`src/rtl/alu_op_sequencer.sv`:
```
// Command-side sequencer for the miniALU16: small register file, registered ALU operands,
// settle-window down-counter and a valid/ready response port.
module alu_op_sequencer #(
    parameter int WIDTH    = 16,
    parameter int NREGS    = 4,
    parameter int REG_AW   = 2,
    parameter int ALU_WAIT = 1
) (
    input  logic              clk_i,
    input  logic              rst_i,
    input  logic              cmd_valid_i,
    output logic              cmd_ready_o,
    input  logic [1:0]        cmd_op_i,
    input  logic [REG_AW-1:0] cmd_rd_i,
    input  logic [REG_AW-1:0] cmd_rs1_i,
    input  logic [REG_AW-1:0] cmd_rs2_i,
    input  logic              cmd_imm_en_i,
    input  logic [WIDTH-1:0]  cmd_imm_i,
    output logic [WIDTH-1:0]  alu_in1_o,
    output logic [WIDTH-1:0]  alu_in2_o,
    output logic [1:0]        alu_ctrl_o,
    input  logic [WIDTH-1:0]  alu_out_i,
    input  logic              alu_cout_i,
    output logic              rsp_valid_o,
    input  logic              rsp_ready_i,
    output logic [WIDTH-1:0]  rsp_data_o,
    output logic              rsp_cout_o
);

    // state   | meaning
    // IDLE    | cmd_ready high, waiting for a command
    // ISSUE   | operands held on the ALU for ALU_WAIT+1 cycles
    // RESP    | result presented until the consumer takes it
    typedef enum logic [1:0] {
        S_IDLE  = 2'd0,
        S_ISSUE = 2'd1,
        S_RESP  = 2'd2
    } state_t;

    localparam int CW = (ALU_WAIT > 0) ? $clog2(ALU_WAIT + 1) : 1;
    localparam logic [CW-1:0] CNT_INIT = CW'(ALU_WAIT);
    localparam logic [CW-1:0] CNT_ONE  = CW'(1);

    state_t            state_q;
    logic [CW-1:0]     wait_cnt_q;
    logic [REG_AW-1:0] rd_q;
    logic [WIDTH-1:0]  regs_q [NREGS];
    logic [WIDTH-1:0]  alu_in1_q;
    logic [WIDTH-1:0]  alu_in2_q;
    logic [1:0]        alu_ctrl_q;
    logic [WIDTH-1:0]  rsp_data_q;
    logic              rsp_cout_q;
    logic              rsp_valid_q;

    // Ready is gated by rst so nothing is offered while the block is held in reset.
    assign cmd_ready_o = (state_q == S_IDLE) && !rst_i;
    assign alu_in1_o   = alu_in1_q;
    assign alu_in2_o   = alu_in2_q;
    assign alu_ctrl_o  = alu_ctrl_q;
    assign rsp_valid_o = rsp_valid_q;
    assign rsp_data_o  = rsp_data_q;
    assign rsp_cout_o  = rsp_cout_q;

    always_ff @(posedge clk_i) begin
        if (rst_i) begin
            state_q     <= S_IDLE;
            wait_cnt_q  <= '0;
            rd_q        <= '0;
            alu_in1_q   <= '0;
            alu_in2_q   <= '0;
            alu_ctrl_q  <= '0;
            rsp_data_q  <= '0;
            rsp_cout_q  <= 1'b0;
            rsp_valid_q <= 1'b0;
            for (int i = 0; i < NREGS; i++) begin
                regs_q[i] <= '0;
            end
        end else begin
            case (state_q)
                S_IDLE: begin
                    if (cmd_valid_i) begin
                        rd_q <= cmd_rd_i;
                        if (cmd_imm_en_i) begin
                            regs_q[cmd_rd_i] <= cmd_imm_i;
                            rsp_data_q       <= cmd_imm_i;
                            rsp_cout_q       <= 1'b0;
                            rsp_valid_q      <= 1'b1;
                            state_q          <= S_RESP;
                        end else begin
                            // Sources sampled here, so rd==rs sees the pre-write value.
                            alu_in1_q  <= regs_q[cmd_rs1_i];
                            alu_in2_q  <= regs_q[cmd_rs2_i];
                            alu_ctrl_q <= cmd_op_i;
                            wait_cnt_q <= CNT_INIT;
                            state_q    <= S_ISSUE;
                        end
                    end
                end
                S_ISSUE: begin
                    if (wait_cnt_q == '0) begin
                        regs_q[rd_q] <= alu_out_i;
                        rsp_data_q   <= alu_out_i;
                        rsp_cout_q   <= alu_cout_i;
                        rsp_valid_q  <= 1'b1;
                        state_q      <= S_RESP;
                    end else begin
                        wait_cnt_q <= wait_cnt_q - CNT_ONE;
                    end
                end
                S_RESP: begin
                    if (rsp_ready_i) begin
                        rsp_valid_q <= 1'b0;
                        state_q     <= S_IDLE;
                    end
                end
                default: begin
                    rsp_valid_q <= 1'b0;
                    state_q     <= S_IDLE;
                end
            endcase
        end
    end

endmodule

```
`config.mk`:
```
export PLATFORM = ihp-sg13g2
export DESIGN_NAME = alu_op_sequencer
export DESIGN_NICKNAME = d
export VERILOG_FILES = /design/src/rtl/alu_op_sequencer.sv
export SDC_FILE = /design/constraint.sdc
export NUM_CORES = 1
export LEC_CHECK = 0
export BUFFER_PORTS_ARGS = -buffer_cell sg13g2_buf_4
export CAP_MARGIN = 20
export CORE_UTILIZATION = 38
export DETAILED_ROUTE_END_ITERATION = 10
export GPL_TIMING_DRIVEN = 1
export HOLD_SLACK_MARGIN = 0.03
export PLACE_DENSITY = 0.57
export RECOVER_POWER = 50
export SYNTH_ARGS = -nofsm -noshare
export SYNTH_HDL_FRONTEND = slang
export SYNTH_SLANG_ARGS = --single-unit
```
`constraint.sdc`:
```
create_clock -name clk_i -period 2.45 [get_ports clk_i]
set_input_delay 0.3675 -clock clk_i [delete_from_list [all_inputs] [get_ports clk_i]]
set_output_delay 0.3675 -clock clk_i [all_outputs]
set_load 0.005 [all_outputs]
```
* Yosys cells after proc, flatten, opt, wreduce, memory -nomap -nowiden
Memories as Yosys holds them, arrays and structs flattened. A register that Yosys moved wholly into a read port is not among the register bits.
Index checks and enable logic that the tools add are counted.
** Word-level totals
- Memories kept :: 1
- Bits in writable memories :: 64
- ROM bits :: 0
- Bits in registers :: 25
- Word-level logic and storage cells :: 68
- Bits in latches :: 0
- Output and inout bits :: 53
- Input port bits :: 46
** Memory list
- regs_q :: depth 4, width 16, rd ports 2, clocked after memory_dff 2, write ports 4, RTL line 47 : logic [WIDTH-1:0] regs_q [NREGS];
** Cells by class
- Order comparisons :: 0
- Muxes and demuxes :: 39
- Shifts and indexed selects :: 0
- Bitwise logic cells :: 1
- $mul :: 0
- Divide/modulo/power cells :: 0
- Reductions and logical operators :: 12
- Equality and inequality tests :: 7
- $add $sub $neg :: 1
** Operators by type and width (count)
- 16-bit 2-to-1 mux :: 5
- 16-bit one-hot mux with 2 select lines :: 1
- 16-bit OR reduction :: 2
- 1-bit 2-to-1 mux :: 23
- 2-bit 2-to-1 mux :: 6
- 2-bit != test (second input constant) :: 5
- 3-bit AND reduction :: 3
- 4-bit AND reduction :: 2
- 2-bit one-hot mux with 3 select lines :: 1
- 1-bit one-hot mux with 2 select lines :: 2
- 1-bit one-hot mux with 3 select lines :: 1
- 2-bit by 1-bit equality test with 1-bit output (second input constant) :: 1
- 2-bit equality test (second input constant) :: 1
- 2-bit zero test :: 1
- 2-bit AND reduction :: 1
- 2-bit nonzero test :: 1
- 1-bit logical AND :: 1
- 1-bit zero test :: 1
- 1-bit inverter :: 1
- 1-bit subtractor (second input constant) :: 1

* Longest topological paths before layout
Gate-level depths: netlist of the first run.
- Depth in word-level cells :: 8
- Gate-level depth with buffers :: 8
- Gate-level depth less buffers :: 4

* Worst setup path after synthesis of the first run
OpenSTA, ideal clock, no wires.
- Path type :: in2reg
- Start point :: in cmd_valid_i
- End point :: mem regs_q[3][0]
- Setup slack :: 1.084 ns
- Buffers on the path :: 4
- Data arrival time :: 1.244 ns
- Stages on the path :: 8
- Setup time :: 0.122 ns
- Data required time :: 2.328 ns
- Path through :: and2_1 > buf_4 > a22oi_1 > buf_4 > a221oi_1 > buf_8 > buf_16 > mux2_1
** RTL lines
- start: declaration :: RTL line 11 : input logic cmd_valid_i,
- end: declaration :: RTL line 47

==> results of run 1 <==
-- kinds of logic after synthesis --
family | count (synthesis)
mux | 112
compound gates | 62
simple gates | 215
other cells | 1
buf+inv | 71
flops | 121
-- path summary, 6_finish.rpt --
check | endpoint | slack, ns | cells after the start
worst min register to register | rsp_cout_o$_SDFFE_PP0P_ | 0.29 | 2
worst min-delay path | rsp_cout_o$_SDFFE_PP0P_ | 0.14 | 2
worst max-delay path | regs_q[3][1]$_DFFE_PP_ | 0.68 | 5
worst max register to register | regs_q[3][1]$_DFFE_PP_ | 0.68 | 5
-- worst reg2reg max path, stage delays in order, from the launching register on --
cell	delay, ns
dfrbpq_1	0.22
nor2_1	0.24
a22oi_1	0.28
a221oi_1	0.37
buf_1	0.30
mux2_1	0.22
-- through the flow --
| step | hold WS, ns | worst slack [ns] |
|---|---|---|
| 6_report | 0.141 | 0.684 |
| 5_1_grt | 0.0819 | 0.389 |
| 4_1_cts | 0.125 | 0.665 |
| 3_5_place_dp | 0.298 | 0.526 |
| 3_3_place_gp | 0.290 | 0.589 |
| 2_1_floorplan | 0.281 | 1.08 |
-- registers in the layout, summed over array words and instances (netlist names) --
register / count
rsp_data_o: 16
rsp_valid_o: 1
state_q: 2
rd_q: 2
alu_ctrl_o: 2
alu_in1_o: 16
wait_cnt_q: 1
alu_in2_o: 16
rsp_cout_o: 1
regs_q: 64
-- layout make-up --
class,count,share of cell area (%)
Sequential cell,121,38.7
Multi-Input combinational cell,389,32.8
Timing Repair Buffer,154,11.9
Clock buffer,49,9.83
Tie cell,121,5.74
Inverter,22,0.783
Clock inverter,7,0.249
-- cell usage after synthesis (4+ instances only) --
master,instances,area [µm²]
nor2_1,37,269
buf_4,11,160
nor2b_1,49,445
nand2_1,75,544
inv_1,22,120
nand3_1,19,172
mux4_1,32,1220
o21ai_1,16,145
buf_2,7,63.5
a21oi_1,39,354
and2_1,4,36.3
buf_1,27,196
nor3_1,18,163
mux2_1,80,1450
dfrbpq_1,121,5930
nand2b_1,4,36.3
-- layout by cell type, fill, tap and decap left out, drive strengths merged --
cell type / n
nand4: 2
nor2: 38
a21oi: 40
nand3b: 1
nand2b: 4
dfrbpq: 121
buf: 153
nor2b: 50
mux4: 32
o21ai: 16
nor3: 20
dlygate4sd2: 50
nand2: 75
and2: 4
a22oi: 3
a221oi: 2
tiehi: 121
mux2: 80
nand3: 19
a21o: 1
inv: 29
or2: 2
-- power by group through the flow --
stage,clock (mW),combinational [mW],sequential [mW]
after global placement,0,0.398,2.80
final,2.72,0.393,2.78
after detailed placement,0,0.400,2.80
after global routing,2.85,0.433,2.79
after floorplan,0,0.275,2.80
after CTS,2.75,0.402,2.78
-- routing by layer --
layer,vias to the layer above,wire length [µm],global-route usage [%]
Metal5,-,0,0
Metal4,0,295,0.0299
Metal2,2103,13500,19.5
Metal3,57,10400,11.6
Metal1,2565,-,-
==> metrics.cfg, run 1 <==
[status]
status=complete, but fails checks
violations=fanout limit

[clock_tree]
path_clk_slew_ns=0.02
insertion_delay_ns=0.37
root_buffer=buf_8
numCtsBuffers=49
cts.sinks=121
hold_buffers=0
htreeDepth=5
post-cts-setup-buffers=0
cts_tree=done
clockBufferDepth=3
ctsResizeCount=0

[pwr]
p_seq_share_pct=47.2
clkPwrFrac_pct=46.1
power_density_mw_per_mm2=385
irDropWorstVdd_uv=3840
p_leak_nw=990
internal-power_mw=4.90
p_switching_mw=0.988
combPwrFrac_pct=6.7
power_mw=5.89
switching_share_pct=16.8

[sta]
finalCriticalPeriod_ns=1.77
hold_viol_final=0
finalSetupViolCount=0
drv_fanout=1
fmax_mhz=566
rsz0062_at_grt=false
slew_headroom_pct=77.8
worstMarginPinSlew_ns=0.557
setup_tns_ns=0
maxSlewViolCount=0
post-route-period-util_pct=72.1
finClkSkew_ns=0.0197

[floorplan]
ios=99
die_area_mm2=0.0441
initial_utilization_pct=39.2
core_mm2=0.0296
rows=45
die_x_um=210
dieHeight_um=210
nWellTaps=0

[logic_synthesis]
syn_inst=582
yosys_warnings=1
yosysUniqueCellTypes=29
synth_compound_gate_area_share_pct=5.06
yosys.area_share.simple_pct=15.3
synth_ff_type=dfrbpq_1
synth-seq-area-share_pct=51.0
synth_comb_area_leader=multiplexers
synth_xor_area_share_pct=0
syn-cell-area_mm2=0.0116
synth_area_per_cell_um2=20.0
synthMuxAreaShare_pct=23.0
synth-seq-cells=121

[worst_setup_path]
crit_buf_inv=1
criticalPathCategory=flop to flop
rr_startpoint=state_q[1]$_SDFFE_PP0P_
crit_family=compound AO/OA/AOI/OAI gates
worstPathRequired_ns=2.69
crit_start=state_q[1]$_SDFFE_PP0P_
path_cells=nor2_1, a22oi_1, a221oi_1, buf_1, mux2_1
crit_fanout=8
max_stage_delay_ns=0.37
cp-end-kind=flop
start_kind=flop
arrival_ns=2.01
critPathSlowestCell=a221oi_1

[final_layout]
diodes=0
fin_util_pct=51.6
fillers=1661
final_nets=904
layout.cells.non_filler=863
drive_gt1_share_pct=11.4
design_area_mm2=0.0153
multi_input_area_mm2=0.00502
areaGrowthSynthToFinish_pct=31.6
regArea_mm2=0.00593

[worst_hold_path]
holdCritStartpoint=rst_i
hold_path.class=primary input to flop

[detailed_routing]
wl_per_cell_um=28.1
drcViolationCount=0
finalWirelength_um=24200
routed_via_density=5.48
vias=4725
ant_nets=0
drtIter0Drc=249
first_pass_iters=4

[placed_design]
postPlaceCellArea_mm2=0.0138
routabilityCongestion=0.538
placed_cells=807
dpl.hpwl_um=18900
numPortBuffers=98

[global_route]
grt_pass1_vias=5342
grt_max_degree=17
grt_antenna_before_repair=0
grt-ovfl-total=0
grt_pass1_wl_um=38000
track_usage_pct=7.57

[job]
cap_violations=0

No activity file was read; power rests on OpenSTA's default activity.
==> inputs of run 2 (changes only) <==
- PLACE_DENSITY: 0.57 -> 0.59
- clock period: 2.45 -> 1.6 ns (I/O delays scaled with it)
==> run 2 against run 1 <==
Effect of this change:
- the flow still finishes with violations (fanout limit)
- critical path depth down 1
- critical endpoint is now cmd_ready_o
- sequential power is 53% higher
- flip-flop and latch count did not move
==> metrics.cfg, run 2 (synthesized netlist as in run 1, its figures left out) <==
[status]
status=complete, but fails checks  ; unchanged
violations=fanout limit  ; unchanged

[detailed_routing]
routed_via_density=5.55  ; was 5.48
first_pass_iters=4  ; unchanged
finalWirelength_um=24000  ; was 24200 µm
vias=4843  ; was 4725
drcViolationCount=0  ; unchanged
ant_nets=0  ; unchanged
wl_per_cell_um=27.6  ; was 28.1 µm
drtIter0Drc=258  ; was 249

[global_route]
grt_pass1_vias=5289  ; was 5342
grt_pass1_wl_um=37500  ; was 38000 µm
grt_max_degree=17  ; unchanged
track_usage_pct=7.46  ; was 7.57%
grt-ovfl-total=0  ; unchanged
grt_antenna_before_repair=0  ; unchanged

[clock_tree]
numCtsBuffers=49  ; unchanged
htreeDepth=5  ; unchanged
cts.sinks=121  ; unchanged
root_buffer=buf_8  ; unchanged
clockBufferDepth=3  ; unchanged
insertion_delay_ns=0.37  ; about the same
cts_tree=done  ; unchanged
path_clk_slew_ns=0.02  ; about the same

[final_layout]
diodes=0  ; unchanged
largest_register=regs_q  ; unchanged
areaGrowthSynthToFinish_pct=33.1  ; was 31.6%
fillers=1638  ; was 1661
final_cell_mix=121 x dfrbpq_1, 121 x tiehi, 80 x mux2_1  ; unchanged
final_nets=913  ; was 904
drive_gt1_share_pct=12.6  ; was 11.4%
largest_reg_flops=64  ; unchanged

[floorplan]
nWellTaps=0  ; unchanged
core_mm2=0.0296  ; unchanged
ios=99  ; unchanged
initial_utilization_pct=39.2  ; unchanged
rows=45  ; unchanged
die_x_um=210  ; unchanged
dieHeight_um=210  ; unchanged
die_area_mm2=0.0441  ; unchanged

[worst_setup_path]
worstPathRequired_ns=1.36  ; was 2.69 ns
crit_buf_inv=3  ; was 1
crit_fanout=8  ; unchanged
start_kind=flop  ; unchanged
criticalPathCategory=flop to primary output  ; was flop to flop
crit_family=buffers and inverters  ; was compound AO/OA/AOI/OAI gates
critPathSlowestCell=dfrbpq_1  ; was a221oi_1
cp-end-kind=primary output  ; was flop
arrival_ns=1.20  ; was 2.01 ns
path_cells=nor3_2, buf_1, buf_2, buf_4  ; was nor2_1, a22oi_1, a221oi_1, buf_1, mux2_1
max_stage_delay_ns=0.25  ; was 0.37 ns

[sta]
post-route-period-util_pct=89.9
drv_fanout=1  ; unchanged
worstMarginPinSlew_ns=0.418  ; was 0.557 ns
hold_viol_final=0  ; unchanged
finalSetupViolCount=0  ; unchanged
slew_headroom_pct=83.3  ; was 77.8%
finalCriticalPeriod_ns=1.44
maxSlewViolCount=0  ; unchanged
fmax_mhz=695
rsz0062_at_grt=false  ; unchanged
finClkSkew_ns=0.00435  ; was 0.0197 ns
setup_tns_ns=0  ; unchanged

[pwr]
p_leak_nw=983  ; was 990 nW
irDropWorstVdd_uv=14500  ; was 3840 µV
power_density_mw_per_mm2=585  ; was 385 mW/mm²
power_mw=9.05  ; was 5.89 mW

[placed_design]
routabilityCongestion=0.520  ; was 0.538
dpl.hpwl_um=18700  ; was 18900 µm
numPortBuffers=98  ; unchanged

[worst_hold_path]
hold_path.class=primary input to flop  ; unchanged

[job]
cap_violations=0  ; unchanged

==> run 2: cell count changes in the layout (fill, tap and decap cells not counted) <==
cell,previous run,this run
buf_8,33,37
buf_2,1,5
buf_1,57,55
dlygate4sd2_1,50,51
nor2_2,0,1
buf_4,46,48
nor2_1,38,37
nor3_1,19,18
nor3_2,1,2
==> run 2: final timing paths <==
check	from	to	slack [ns]	cells past startpoint
worst max register to register	state_q[0]$_SDFFE_PP0P_	rsp_data_o[5]$_SDFFE_PP0P_	0.17	6
worst min register to register	rsp_cout_o$_SDFFE_PP0P_	rsp_cout_o$_SDFFE_PP0P_	0.29	2
worst min-delay path	rst_i	rsp_data_o[8]$_SDFFE_PP0P_	0.05	2
worst max-delay path	state_q[1]$_SDFFE_PP0P_	cmd_ready_o	0.16	4
==> run 2: repair_timing <==
item | 4_1_cts | 5_1_grt
setup buffers | 0 | 0
endpoints found under the setup margin | 0 | 1
hold buffers | 0 | 0
hold endpoints to repair | 0 | 0
resized for setup | 0 | 1
==> run 2: report_power, final <==
part / switching (mW) / internal [mW]
combinational: 0.291 / 0.335
sequential: 0.0401 / 4.22
clock: 1.19 / 2.97
==> run 2: area by class of cell <==
type                    instances  area, µm²  share of cell area [%]
flip-flops and latches        121       5930                    38.3
clock inverters                 7       38.1                   0.246
tie cells                     121        878                    5.68
repair buffers                163       1980                    12.8
inverters                      22        120                   0.774
multi-input cells             389       5030                    32.5
clock buffers                  49       1500                    9.72
==> run 2: metrics by stage <==
| stage | instances | util, % | hold WS, ns | area [µm²] | setup WS [ns] |
|---|---|---|---|---|---|
| floorplan | 702 | - | 0.281 | 12500 | 0.362 |
| global placement | 816 | 47.1 | 0.292 | 14000 | 0.227 |
| detailed placement | 816 | 47.1 | 0.294 | 14000 | 0.184 |
| CTS | 872 | 52.3 | 0.0340 | 15500 | 0.0758 |
| global route | 872 | 52.2 | 0.0348 | 15500 | 0.0544 |
| finish | 872 | 52.2 | 0.0527 | 15500 | 0.161 |
==> run 2: routing by layer <==
layer / track usage, % / vias to the layer above / routed length (µm)
Metal1: - / 2595 / -
Metal4: 0.0299 / 2 / 323
Metal5: 0 / - / 30
Metal3: 11.3 / 71 / 10100
Metal2: 19.5 / 2175 / 13600
